`src/rtl/ysyx_22041207_ifu_axi_bridge.sv`:
```
// ysyx_22041207_ifu_axi_bridge
// Instruction-fetch to AXI4 read bridge. It accepts one fetch request at a
// time from the IF stage and issues a single-beat 64-bit AXI4 read for the
// doubleword that holds the instruction. It returns the whole aligned
// doubleword, and IF selects the 32-bit half it needs.
//
// Ports
//   clk, rst             : clock and synchronous active-high reset
//   rx_r_valid_i/ready_o : fetch request handshake (ready only while idle)
//   rx_r_addr_i          : fetch byte address (pc)
//   rx_r_size_i          : byte-lane mask; 8'h0F and 8'hFF are legal
//   rx_data_read_o       : fetched aligned doubleword
//   rx_data_valid/ready  : response handshake towards IF
//   rx_err               : response error, qualified by rx_data_valid
//   ar*                  : AXI4 read-address channel (master side)
//   r*                   : AXI4 read-data channel (master side)
module ysyx_22041207_ifu_axi_bridge #(
   parameter logic [3:0] AXI_ID = 4'd0,
   parameter int          DW     = 64
) (
   input  logic          clk,
   input  logic          rst,
   // IF request side
   input  logic          rx_r_valid_i,
   output logic          rx_r_ready_o,
   input  logic [63:0]   rx_r_addr_i,
   input  logic [7:0]    rx_r_size_i,
   // IF response side
   output logic [DW-1:0] rx_data_read_o,
   output logic          rx_data_valid,
   input  logic          rx_data_ready,
   output logic          rx_err,
   // AXI4 read-address channel
   output logic [3:0]    arid,
   output logic [63:0]   araddr,
   output logic [7:0]    arlen,
   output logic [2:0]    arsize,
   output logic [1:0]    arburst,
   output logic          arvalid,
   input  logic          arready,
   // AXI4 read-data channel
   input  logic [3:0]    rid,
   input  logic [DW-1:0] rdata,
   input  logic [1:0]    rresp,
   input  logic          rlast,
   input  logic          rvalid,
   output logic          rready
);

   typedef enum logic [1:0] {
      IDLE = 2'd0,
      ADDR = 2'd1,
      DATA = 2'd2,
      RESP = 2'd3
   } state_t;

   state_t          state_reg;
   state_t          state_next;
   logic [63:0]     araddr_reg;
   logic            size_err_reg;
   logic [DW-1:0]   data_reg;
   logic            err_reg;

   // Only SLVERR/DECERR matter (rresp[1]); the low address bits are dropped
   // because every fetch reads a full aligned doubleword.
   logic            unused_bits;
   assign unused_bits = ^{rx_r_addr_i[2:0], rresp[0]};

   // Next-state logic and handshake outputs. All handshake outputs are
   // decoded from the state alone, so they never glitch with inputs.
   always_comb begin
      state_next    = state_reg;
      rx_r_ready_o  = 1'b0;
      arvalid       = 1'b0;
      rready        = 1'b0;
      rx_data_valid = 1'b0;
      case (state_reg)
         IDLE: begin
            rx_r_ready_o = 1'b1;
            if (rx_r_valid_i) begin
               state_next = ADDR;
            end
         end
         ADDR: begin
            arvalid = 1'b1;
            if (arready) begin
               state_next = DATA;
            end
         end
         DATA: begin
            rready = 1'b1;
            if (rvalid) begin
               state_next = RESP;
            end
         end
         RESP: begin
            rx_data_valid = 1'b1;
            if (rx_data_ready) begin
               state_next = IDLE;
            end
         end
         default: begin
            state_next = IDLE;
         end
      endcase
   end

   always_ff @(posedge clk) begin
      if (rst) begin
         state_reg    <= IDLE;
         araddr_reg   <= 64'd0;
         size_err_reg <= 1'b0;
         data_reg     <= '0;
         err_reg      <= 1'b0;
      end else begin
         state_reg <= state_next;
         // Address and size check are frozen at accept time so the AR
         // payload stays stable for as long as the slave stalls.
         if (state_reg == IDLE && rx_r_valid_i) begin
            araddr_reg   <= {rx_r_addr_i[63:3], 3'b000};
            size_err_reg <= (rx_r_size_i != 8'h0F) && (rx_r_size_i != 8'hFF);
         end
         // Single capture point: data/error change only on the R handshake,
         // which keeps them stable through any IF stall in RESP.
         if (state_reg == DATA && rvalid) begin
            data_reg <= rdata;
            err_reg  <= size_err_reg | rresp[1] | ~rlast | (rid != AXI_ID);
         end
      end
   end

   assign araddr         = araddr_reg;
   assign arid           = AXI_ID;
   assign arlen          = 8'd0;
   assign arsize         = 3'b011;
   assign arburst        = 2'b01;
   assign rx_data_read_o = data_reg;
   assign rx_err         = err_reg;

endmodule
```
`config.mk`:
```
export PLATFORM = ihp-sg13g2
export DESIGN_NAME = ysyx_22041207_ifu_axi_bridge
export DESIGN_NICKNAME = d
export VERILOG_FILES = /design/src/rtl/ysyx_22041207_ifu_axi_bridge.sv
export SDC_FILE = /design/constraint.sdc
export NUM_CORES = 1
export LEC_CHECK = 0
export BUFFER_PORTS_ARGS = -buffer_cell sg13g2_buf_2
export CORE_AREA = 18 18 162 179
export DETAILED_ROUTE_END_ITERATION = 7
export DIE_AREA = 0 0 180 197
export MAX_ROUTING_LAYER = Metal4
export PLACE_DENSITY = 0.92
export SYNTH_ARGS = -nofsm -noshare
export SYNTH_HDL_FRONTEND = slang
export SYNTH_SLANG_ARGS = --single-unit
```
`constraint.sdc`:
```
create_clock -name clk -period 1.4 [get_ports clk]
set_clock_uncertainty 0.15 [all_clocks]
set_input_delay 0.07 -clock clk [delete_from_list [all_inputs] [get_ports clk]]
set_output_delay 0.07 -clock clk [all_outputs]
set_load 0.01 [all_outputs]
```
==> results.cfg, run 1 <==
[power]
report.power.total_mw = 11.14
cellLeakagePower_nw = 492.9
cellPowerDensity_nw_per_um2 = 615.5
ir_drop_mv = 7.576

[timing]
setup_tns_ns = 0
finalHoldViolCount = 0
rsz0062_at_grt = false
setup_viol_count_final = 0
slew_headroom_pct = 90.56
final_min_period_over_clock_period_pct = 94.31
fmax_ghz = 0.7574
drv_fanout = 1
worst_pin_slew_ns = 0.2366
min_period_ns = 1.320
drv_slew = 0

[die]
die_width_um = 180
die_area_um2 = 35460
placement_row_count = 42
fp.dieH_um = 197
core_area_um2 = 22790
boundaryPins = 299
tap-cell-count = 0
starting_density_of_the_core_pct = 48.04

[grt]
vias_in_the_first_global_route = 6362
grt_first_pass_wirelength_um = 51940
gr-total-overflow = 0
groute.layer.metal3.usage_pct = 14.88
grt_use_total_pct = 18.57
grtUsagemetal4_pct = 1.950
top_usage_layer = Metal2
global_route_track_usage_on_metal2_pct = 40.10
antenna_found_initial = 0
maximum_number_of_pins_on_one_net_before_global_route_repair = 17

[placed_design]
dp_hpwl_um = 21700
place.port_buffers = 274
replace_congestion = 0.7392

[setup_path]
critical_path_peak_fanout = 8
setup.worst_path.class = primary input to flop
crit_buf_inv = 6
worst_path_dominant_cell_family = buffers and inverters
critical_path_arrival_ns = 1.41
cp.required_ns = 1.49
timing.critical_path.mode_cell = dlygate4sd3_1
critPathSlowestCell = dlygate4sd3_1
reg2reg_from = state_reg[1]
timing.critical_path.from_type = primary input
critPathCaptureType = flop
path_cells = buf_2 > dlygate4sd3_1 > inv_2 > buf_8 > buf_4 > mux4_1 > dlygate4sd3_1 > nor2_1
worst_path_largest_cell_delay_ns = 0.38
crit_path_start = rx_r_valid_i

[finish]
layout_common_cells = 286 x buf_2, 143 x dlygate4sd3_1, 132 x tiehi
layout.filler_cells = 786
flow.area_growth_from_synthesis_pct = 65.34
regArea_um2 = 6320
final_net_count = 1311
n_antenna_cell = 0
final_cell_utilization_of_the_core_pct = 79.43
mostFrequentLayoutCell = buf_2
drive_above_1_share_pct = 29.72
largest_reg_flops = 64
multiInputGateArea_um2 = 3654

[clocking]
numClockSinks = 129
clk-insertion-delay-late_ns = 0.36
cts-root-buf = buf_8
clock_tree.buffer_depth = 3
tritoncts = built
cts_clk_pin_slew_worst_paths_ns = 0.02
post-cts-setup-buffers = 0
cts-htree-levels = 5
cts_buffers = 49

[route]
via_count = 6506
antenna_left = 0
detailed_routing_iterations_pass_1 = 4
drt-initial-drc-count = 582
remaining_routing_drc_violations = 0
drt_wl_total_um = 35960
via_per_inst = 5.604
route.detailed.wl_per_inst_um = 30.97

[logic_synthesis]
synthXorXnorAreaFrac_pct = 0
synth-seq-area-share_pct = 57.73
yosys-mux-area-fraction_pct = 10.96
main_combinational_cell_family_by_area_after_synthesis = simple AND/OR/NAND/NOR gates
post-synth-top-area-cell = dfrbpq_1
netlist_top_cells_area = dfrbpq_1 58%, mux2_1 11%, nor2b_1 5.5%
synthesis.area_per_instance_um2 = 20.27
synth_simple_gate_area_share_pct = 11.97
synth_compound_area_share_pct = 10.46
post_synth_instance_area_um2 = 10950
netlist_instances = 540
yosysTopAreaCellShare_pct = 57.73
ys_seq_elements = 129
yosys.cell_types.count = 27
synthesis.yosys.warnings = 1

[min_path]
holdCritStartpoint = rvalid
worst_hold_path_type = primary input to flop

[flow_run]
cap_violations = 0

[status]
violations = max-fanout violations
status = finished with violations
## report_power, final
part / switching, mW / total (mW) / internal, mW
Sequential: 0.0605 / 5.26 / 5.20
Combinational: 0.527 / 1.12 / 0.590
Clock: 1.38 / 4.77 / 3.38
## final cells by class
| type | count | share of cell area, % |
|---|---|---|
| sequential | 129 | 34.92 |
| timing repair buffer | 495 | 30.32 |
| multi-input combinational | 332 | 20.19 |
| clock buffer | 49 | 8.311 |
| tie | 149 | 5.975 |
| inverter | 6 | 0.2607 |
| clock inverter | 1 | 0.03008 |
## cell usage after synthesis
cell type  number
nand4_1         2
buf_16          5
inv_8           1
nor2_1          1
tielo           1
nand3b_1        2
nand2_1         4
nor2b_1        66
mux2_1         64
tiehi           1
o21ai_1        61
a21oi_1        62
buf_8          10
buf_4           3
nor3_1          1
inv_1           5
and2_1          1
buf_1          41
mux4_1          1
or2_1           1
buf_2          12
dfrbpq_1      129
a221oi_1        2
nand3_1        61
nor4_1          1
or4_1           1
nor4_2          1
## kinds of logic after synthesis
logic type | after synthesis
buffers and inverters | 77
multiplexers | 65
other | 2
AO/OA/AOI/OAI | 125
AND/OR/NAND/NOR | 142
flip-flops | 129
## layer usage
metal,vias to the layer above,wire length [um]
Metal2,2998,20600
Metal5,-,0
Metal3,438,11650
Metal1,3070,-
Metal4,0,3706
## metrics by stage
step / instance area [um2] / setup slack [ns] / hold slack (ns) / instances
floorplan: 12010 / 0.3115 / 0.02932 / 687
global placement: 14250 / 0.1554 / 0.09500 / 968
detailed placement: 14250 / 0.1211 / 0.09998 / 968
CTS: 18090 / 0.04577 / 0.06048 / 1161
global route: 18100 / 0.04072 / 0.06389 / 1161
finish: 18100 / 0.07961 / 0.06558 / 1161
## path summary, 6_finish.rpt
path                                      endpoint  slack, ns  cells past startpoint
worst max register to register          araddr[40]       0.10                      5
worst min register to register          araddr[22]       0.16                      2
worst max-delay path                  state_reg[0]       0.08                      8
worst min-delay path            rx_data_read_o[21]       0.07                      5
## tightest hold or removal path: stages
cell and delay [ns]:
buf_2 0.06, nand3b_1 0.06, buf_4 0.13, mux2_1 0.14, nor2b_1 0.07
## repair_timing
item,4_1_cts,5_1_grt
endpoints found under the setup margin,0,6
gates resized for setup,0,4
endpoints found under the hold margin,129,0
hold buffers,143,0
No activity file was read; power rests on OpenSTA's default activity.
==> inputs of run 2 (changes only) <==
--- a/config.mk
+++ b/config.mk
@@ -6,11 +6,13 @@
 export NUM_CORES = 1
 export LEC_CHECK = 0
 export BUFFER_PORTS_ARGS = -buffer_cell sg13g2_buf_2
-export CORE_AREA = 18 18 162 179
+export CELL_PAD_IN_SITES_DETAIL_PLACEMENT = 0
+export CELL_PAD_IN_SITES_GLOBAL_PLACEMENT = 1
+export CORE_AREA = 18 18 181 201
 export DETAILED_ROUTE_END_ITERATION = 7
-export DIE_AREA = 0 0 180 197
+export DIE_AREA = 0 0 199 219
 export MAX_ROUTING_LAYER = Metal4
-export PLACE_DENSITY = 0.92
+export PLACE_DENSITY = 0.91
 export SYNTH_ARGS = -nofsm -noshare
 export SYNTH_HDL_FRONTEND = slang
 export SYNTH_SLANG_ARGS = --single-unit
==> results.cfg, run 2 (same netlist as run 1, synthesis figures left out) <==
[status]
status = finished with violations
violations = max-fanout violations

[timing]
setup_viol_count_final = 0
finalHoldViolCount = 0
drv_slew = 0
min_period_ns = 1.330
setup_tns_ns = 0
final.hold.worst_slack_ns = 0.1052
slew_headroom_pct = 91.20
drv_fanout = 1
final_min_period_over_clock_period_pct = 95.00
worst_pin_slew_ns = 0.2207
fmax_ghz = 0.7519
rsz0062_at_grt = false

[clocking]
cts-root-buf = buf_8
cts_clk_pin_slew_worst_paths_ns = 0.03
cts-htree-levels = 5
clock_tree.buffer_depth = 3
tritoncts = built
cts_buffers = 49
clk-insertion-delay-late_ns = 0.36
numClockSinks = 129

[setup_path]
cp.required_ns = 1.50
critPathCaptureType = flop
critical_path_arrival_ns = 1.43
ff2ff_path_depth = 6
reg2reg_from = state_reg[0]
setup.worst_path.class = flop to flop
worst_path_largest_cell_delay_ns = 0.22
timing.critical_path.from_type = flop
critical_path_peak_fanout = 8
critPathSlowestCell = dfrbpq_1
path_cells = nand3b_1 > buf_4 > buf_4 > buf_1 > mux2_1 > nor2b_1
timing.rr.end = rx_data_read_o[23]
timing.critical_path.mode_cell = buf_4
regToRegSetupSlack_ns = 0.07

[finish]
largest_reg_flops = 64
layout_common_cells = 284 x buf_2, 142 x dlygate4sd3_1, 132 x tiehi
drive_above_1_share_pct = 29.38
n_antenna_cell = 0
mostFrequentLayoutCell = buf_2
flow.area_growth_from_synthesis_pct = 65.34
finalNonFillerCells = 1164
final_net_count = 1314

[die]
die_area_um2 = 43580
tap-cell-count = 0
placement_row_count = 48
boundaryPins = 299
core_area_um2 = 29520
fp.dieH_um = 219
starting_density_of_the_core_pct = 37.08
die_width_um = 199

[route]
via_count = 6028
route.detailed.wl_per_inst_um = 27.87
detailed_routing_iterations_pass_1 = 4
routed-wl-metal4_um = 1702
remaining_routing_drc_violations = 0
drt_wl_total_um = 32440
detail_route.wirelength.metal2_um = 18730
antenna_left = 0
metal3RoutedLength_um = 12010
drt-initial-drc-count = 336
via_per_inst = 5.179

[grt]
maximum_number_of_pins_on_one_net_before_global_route_repair = 17
gr-total-overflow = 0
antenna_found_initial = 0
grt_use_total_pct = 13.65
vias_in_the_first_global_route = 6275
grt_first_pass_wirelength_um = 48170

[min_path]
min_to = araddr[8]
worst_hold_path_type = primary input to flop
holdCritStartpoint = rx_r_addr_i[8]
hold_path_depth = 4

[placed_design]
replace_congestion = 0.7101
dp_cells = 971
dp_hpwl_um = 22530
place.port_buffers = 274

[power]
share_of_power_burned_in_combinational_logic_pct = 9.7
report.power.total_mw = 11.09
cell_internal_pwr_mw = 9.162
cellPowerDensity_nw_per_um2 = 612.8
cellLeakagePower_nw = 890.7
power.sequential.fraction_pct = 47.4
power.share.switching_pct = 17.38
clockPowerShare_pct = 42.9
total_switching_power_mw = 1.927
ir_drop_mv = 9.719

[flow_run]
cap_violations = 0
run 2: cell type report:
cell class / instances / area (um2)
Clock buffer: 49 / 1504
Inverter: 6 / 45.36
Clock inverter: 1 / 5.443
Tie cell: 149 / 1081
Timing Repair Buffer: 498 / 5487
Fill cell: 1416 / 11430
Sequential cell: 129 / 6320
Multi-Input combinational cell: 332 / 3656
run 2: through the flow:
| step | worst slack (ns) | instance area [um2] | utilization (%) |
|---|---|---|---|
| 6_report | 0.06998 | 18100 | 61.30 |
| 5_1_grt | 0.01447 | 18100 | 61.30 |
| 4_1_cts | 0.02573 | 18090 | 61.28 |
| 3_5_place_dp | 0.04569 | 14250 | 48.26 |
| 3_3_place_gp | 0.08563 | 14250 | 48.26 |
| 2_1_floorplan | 0.3115 | 12010 | - |
run 2: power by group through the flow:
stage,logic (mW),clock network [mW],registers (mW)
after floorplan,0.454,0,5.31
after global routing,1.17,5.01,5.26
after CTS,1.05,4.82,5.25
after detailed placement,0.792,0,5.29
after global placement,0.781,0,5.28
final,1.08,4.76,5.25
run 2: repair_timing:
action / in CTS / in global routing
hold endpoints to repair: 129 / 0
gates resized for setup: 0 / 5
hold buffers: 143 / 0
setup buffers: 0 / 0
setup endpoints to repair: 0 / 18
run 2: worst max-delay path, delay by kind of cell (launching register included):
family | cells | cell delay (ns)
buffers and inverters | 3 | 0.44
DFF | 1 | 0.22
muxes | 1 | 0.22
and+or+nand+nor | 2 | 0.18
run 2: worst max path at each step:
stage,from,endpoint,cells after the start
after global routing,state_reg[0],rx_data_read_o[23],6
after floorplan,state_reg[0],rx_data_read_o[34],7
after CTS,state_reg[1],rx_r_ready_o,4
after global placement,state_reg[0],rx_data_read_o[1],6
final,state_reg[0],rx_data_read_o[23],6
after detailed placement,state_reg[0],rx_data_read_o[49],6
run 2: metal layers:
metal,vias to the layer above,GRT usage (%),share of wire [%]
Metal4,0,0.6438,5.2
Metal3,222,13.13,37
Metal1,3066,-,-
Metal5,-,-,0
Metal2,2740,27.31,58
==> inputs of run 3 (changes only) <==
--- a/config.mk
+++ b/config.mk
@@ -12,7 +12,7 @@
 export DETAILED_ROUTE_END_ITERATION = 7
 export DIE_AREA = 0 0 199 219
 export MAX_ROUTING_LAYER = Metal4
-export PLACE_DENSITY = 0.91
+export PLACE_DENSITY = 0.89
 export SYNTH_ARGS = -nofsm -noshare
 export SYNTH_HDL_FRONTEND = slang
 export SYNTH_SLANG_ARGS = --single-unit
==> results.cfg, run 3 (same netlist as run 1, synthesis figures left out) <==
[timing]
slew_headroom_pct = 90.96
fmax_ghz = 0.7202
drv_slew = 0
min_period_ns = 1.389
final.hold.worst_slack_ns = 0.01331
setup_tns_ns = 0
setup_viol_count_final = 0
drv_fanout = 1
finalHoldViolCount = 0
rsz0062_at_grt = false
final_min_period_over_clock_period_pct = 99.18
worst_pin_slew_ns = 0.2268

[finish]
stdcell_area_um2 = 18140
final_net_count = 1320
final_cell_utilization_of_the_core_pct = 61.44
layout.filler_cells = 1427
drive_above_1_share_pct = 29.83
mostFrequentLayoutCell = buf_2
n_antenna_cell = 0
largest_reg_flops = 64
layout_common_cells = 289 x buf_2, 140 x dlygate4sd3_1, 132 x tiehi
regArea_um2 = 6323
flow.area_growth_from_synthesis_pct = 65.71
multiInputGateArea_um2 = 3656

[flow_run]
cap_violations = 0

[route]
remaining_routing_drc_violations = 0
drt-initial-drc-count = 336
routed-wl-metal4_um = 1134
route.detailed.wl_per_inst_um = 26.26
via_count = 5787
via_per_inst = 4.946
detailed_routing_iterations_pass_1 = 4
metal3RoutedLength_um = 11970
drt_wl_total_um = 30730
antenna_left = 0
detail_route.wirelength.metal2_um = 17620

[setup_path]
crit_buf_inv = 4
cp.required_ns = 1.48
worst_path_dominant_cell_family = buffers and inverters
critical_path_arrival_ns = 1.47
critPathSlowestCell = dlygate4sd3_1
critical_path_peak_fanout = 2
critPathCaptureType = flop
timing.critical_path.mode_cell = dlygate4sd3_1
setup.worst_path.class = primary input to flop
timing.critical_path.from_type = primary input
path_cells = dlygate4sd3_1 > buf_2 > nand4_1 > dlygate4sd3_1 > nand2_1 > dlygate4sd3_1 > a221oi_1
worst_path_largest_cell_delay_ns = 0.39

[status]
status = finished with violations
violations = max-fanout violations

[placed_design]
dpl-instance-area_um2 = 14310
replace_congestion = 0.7001
place.port_buffers = 274
dp_hpwl_um = 21860

[die]
die_area_um2 = 43580
fp.dieH_um = 219
tap-cell-count = 0
starting_density_of_the_core_pct = 37.08
placement_row_count = 48
die_width_um = 199
boundaryPins = 299
core_area_um2 = 29520

[power]
cellLeakagePower_nw = 888.7
cellPowerDensity_nw_per_um2 = 610.1
report.power.total_mw = 11.07
ir_drop_mv = 12.55

[grt]
vias_in_the_first_global_route = 6361
maximum_number_of_pins_on_one_net_before_global_route_repair = 17
grt_first_pass_wirelength_um = 46030
gr-total-overflow = 0
grt_use_total_pct = 12.88
antenna_found_initial = 0

[clocking]
cts_clk_pin_slew_worst_paths_ns = 0.03
cts_buffers = 49
clock_tree.buffer_depth = 3
numClockSinks = 129
cts-htree-levels = 5
tritoncts = built
cts-root-buf = buf_8
clk-insertion-delay-late_ns = 0.36

[min_path]
worst_hold_path_type = primary input to flop
[run 3: cell types whose count changed in the layout (fill, tap and decap cells not counted)]
cell	change
buf_1	+4
dfrbpq_2	+2
buf_8	+1
buf_2	+5
dlygate4sd3_1	-2
dfrbpq_1	-2
buf_4	-1
dlygate4sd2_1	-1
[run 3: timing repair]
item / in CTS / in global routing
resized for setup: 1 / 4
endpoints found under the hold margin: 129 / 0
pin swaps: 0 / 1
setup endpoints to repair: 1 / 3
hold buffers: 141 / 0
setup buffers: 0 / 3
[run 3: worst paths after layout]
kind	from	depth (start not counted)	slack (ns)	endpoint
setup / recovery	rx_r_size_i[5]	7	0.01	size_err_reg
hold / removal	rvalid	5	0.01	rx_data_read_o[46]
setup reg to reg	state_reg[0]	6	0.07	rx_data_read_o[11]
hold reg to reg	araddr[9]	2	0.15	araddr[9]
[run 3: cell type report]
class / instances / share of cell area [%]
flip-flops and latches: 129 / 34.86
tie cells: 149 / 5.962
clock buffers: 49 / 8.292
inverters: 6 / 0.2501
multi-input cells: 332 / 20.16
clock inverters: 1 / 0.03001
repair buffers: 504 / 30.45
[run 3: through the flow]
| step | setup WS [ns] | cells |
|---|---|---|
| 2_1_floorplan | 0.3115 | 687 |
| 3_3_place_gp | 0.1294 | 977 |
| 3_5_place_dp | 0.08804 | 977 |
| 4_1_cts | 0.02565 | 1168 |
| 5_1_grt | 0.006165 | 1170 |
| 6_report | 0.01146 | 1170 |
[run 3: tightest hold or removal path: cells and delay by family]
family / cells / cell delay [ns]
muxes: 1 / 0.13
and+or+nand+nor: 2 / 0.15
buffers and inverters: 2 / 0.15
[run 3: power breakdown]
part | internal [mW] | total [mW] | switching (mW)
clock | 3.38 | 4.74 | 1.35
combinational | 0.591 | 1.08 | 0.485
sequential | 5.20 | 5.25 | 0.0552
[run 3: per-layer routing]
layer / global-route usage [%] / vias up / part of all wire [%]
Metal3: 13.20 / 128 / 39
Metal5: - / - / 0
Metal4: 0.5130 / 0 / 3.7
Metal2: 24.84 / 2582 / 57
Metal1: - / 3077 / -
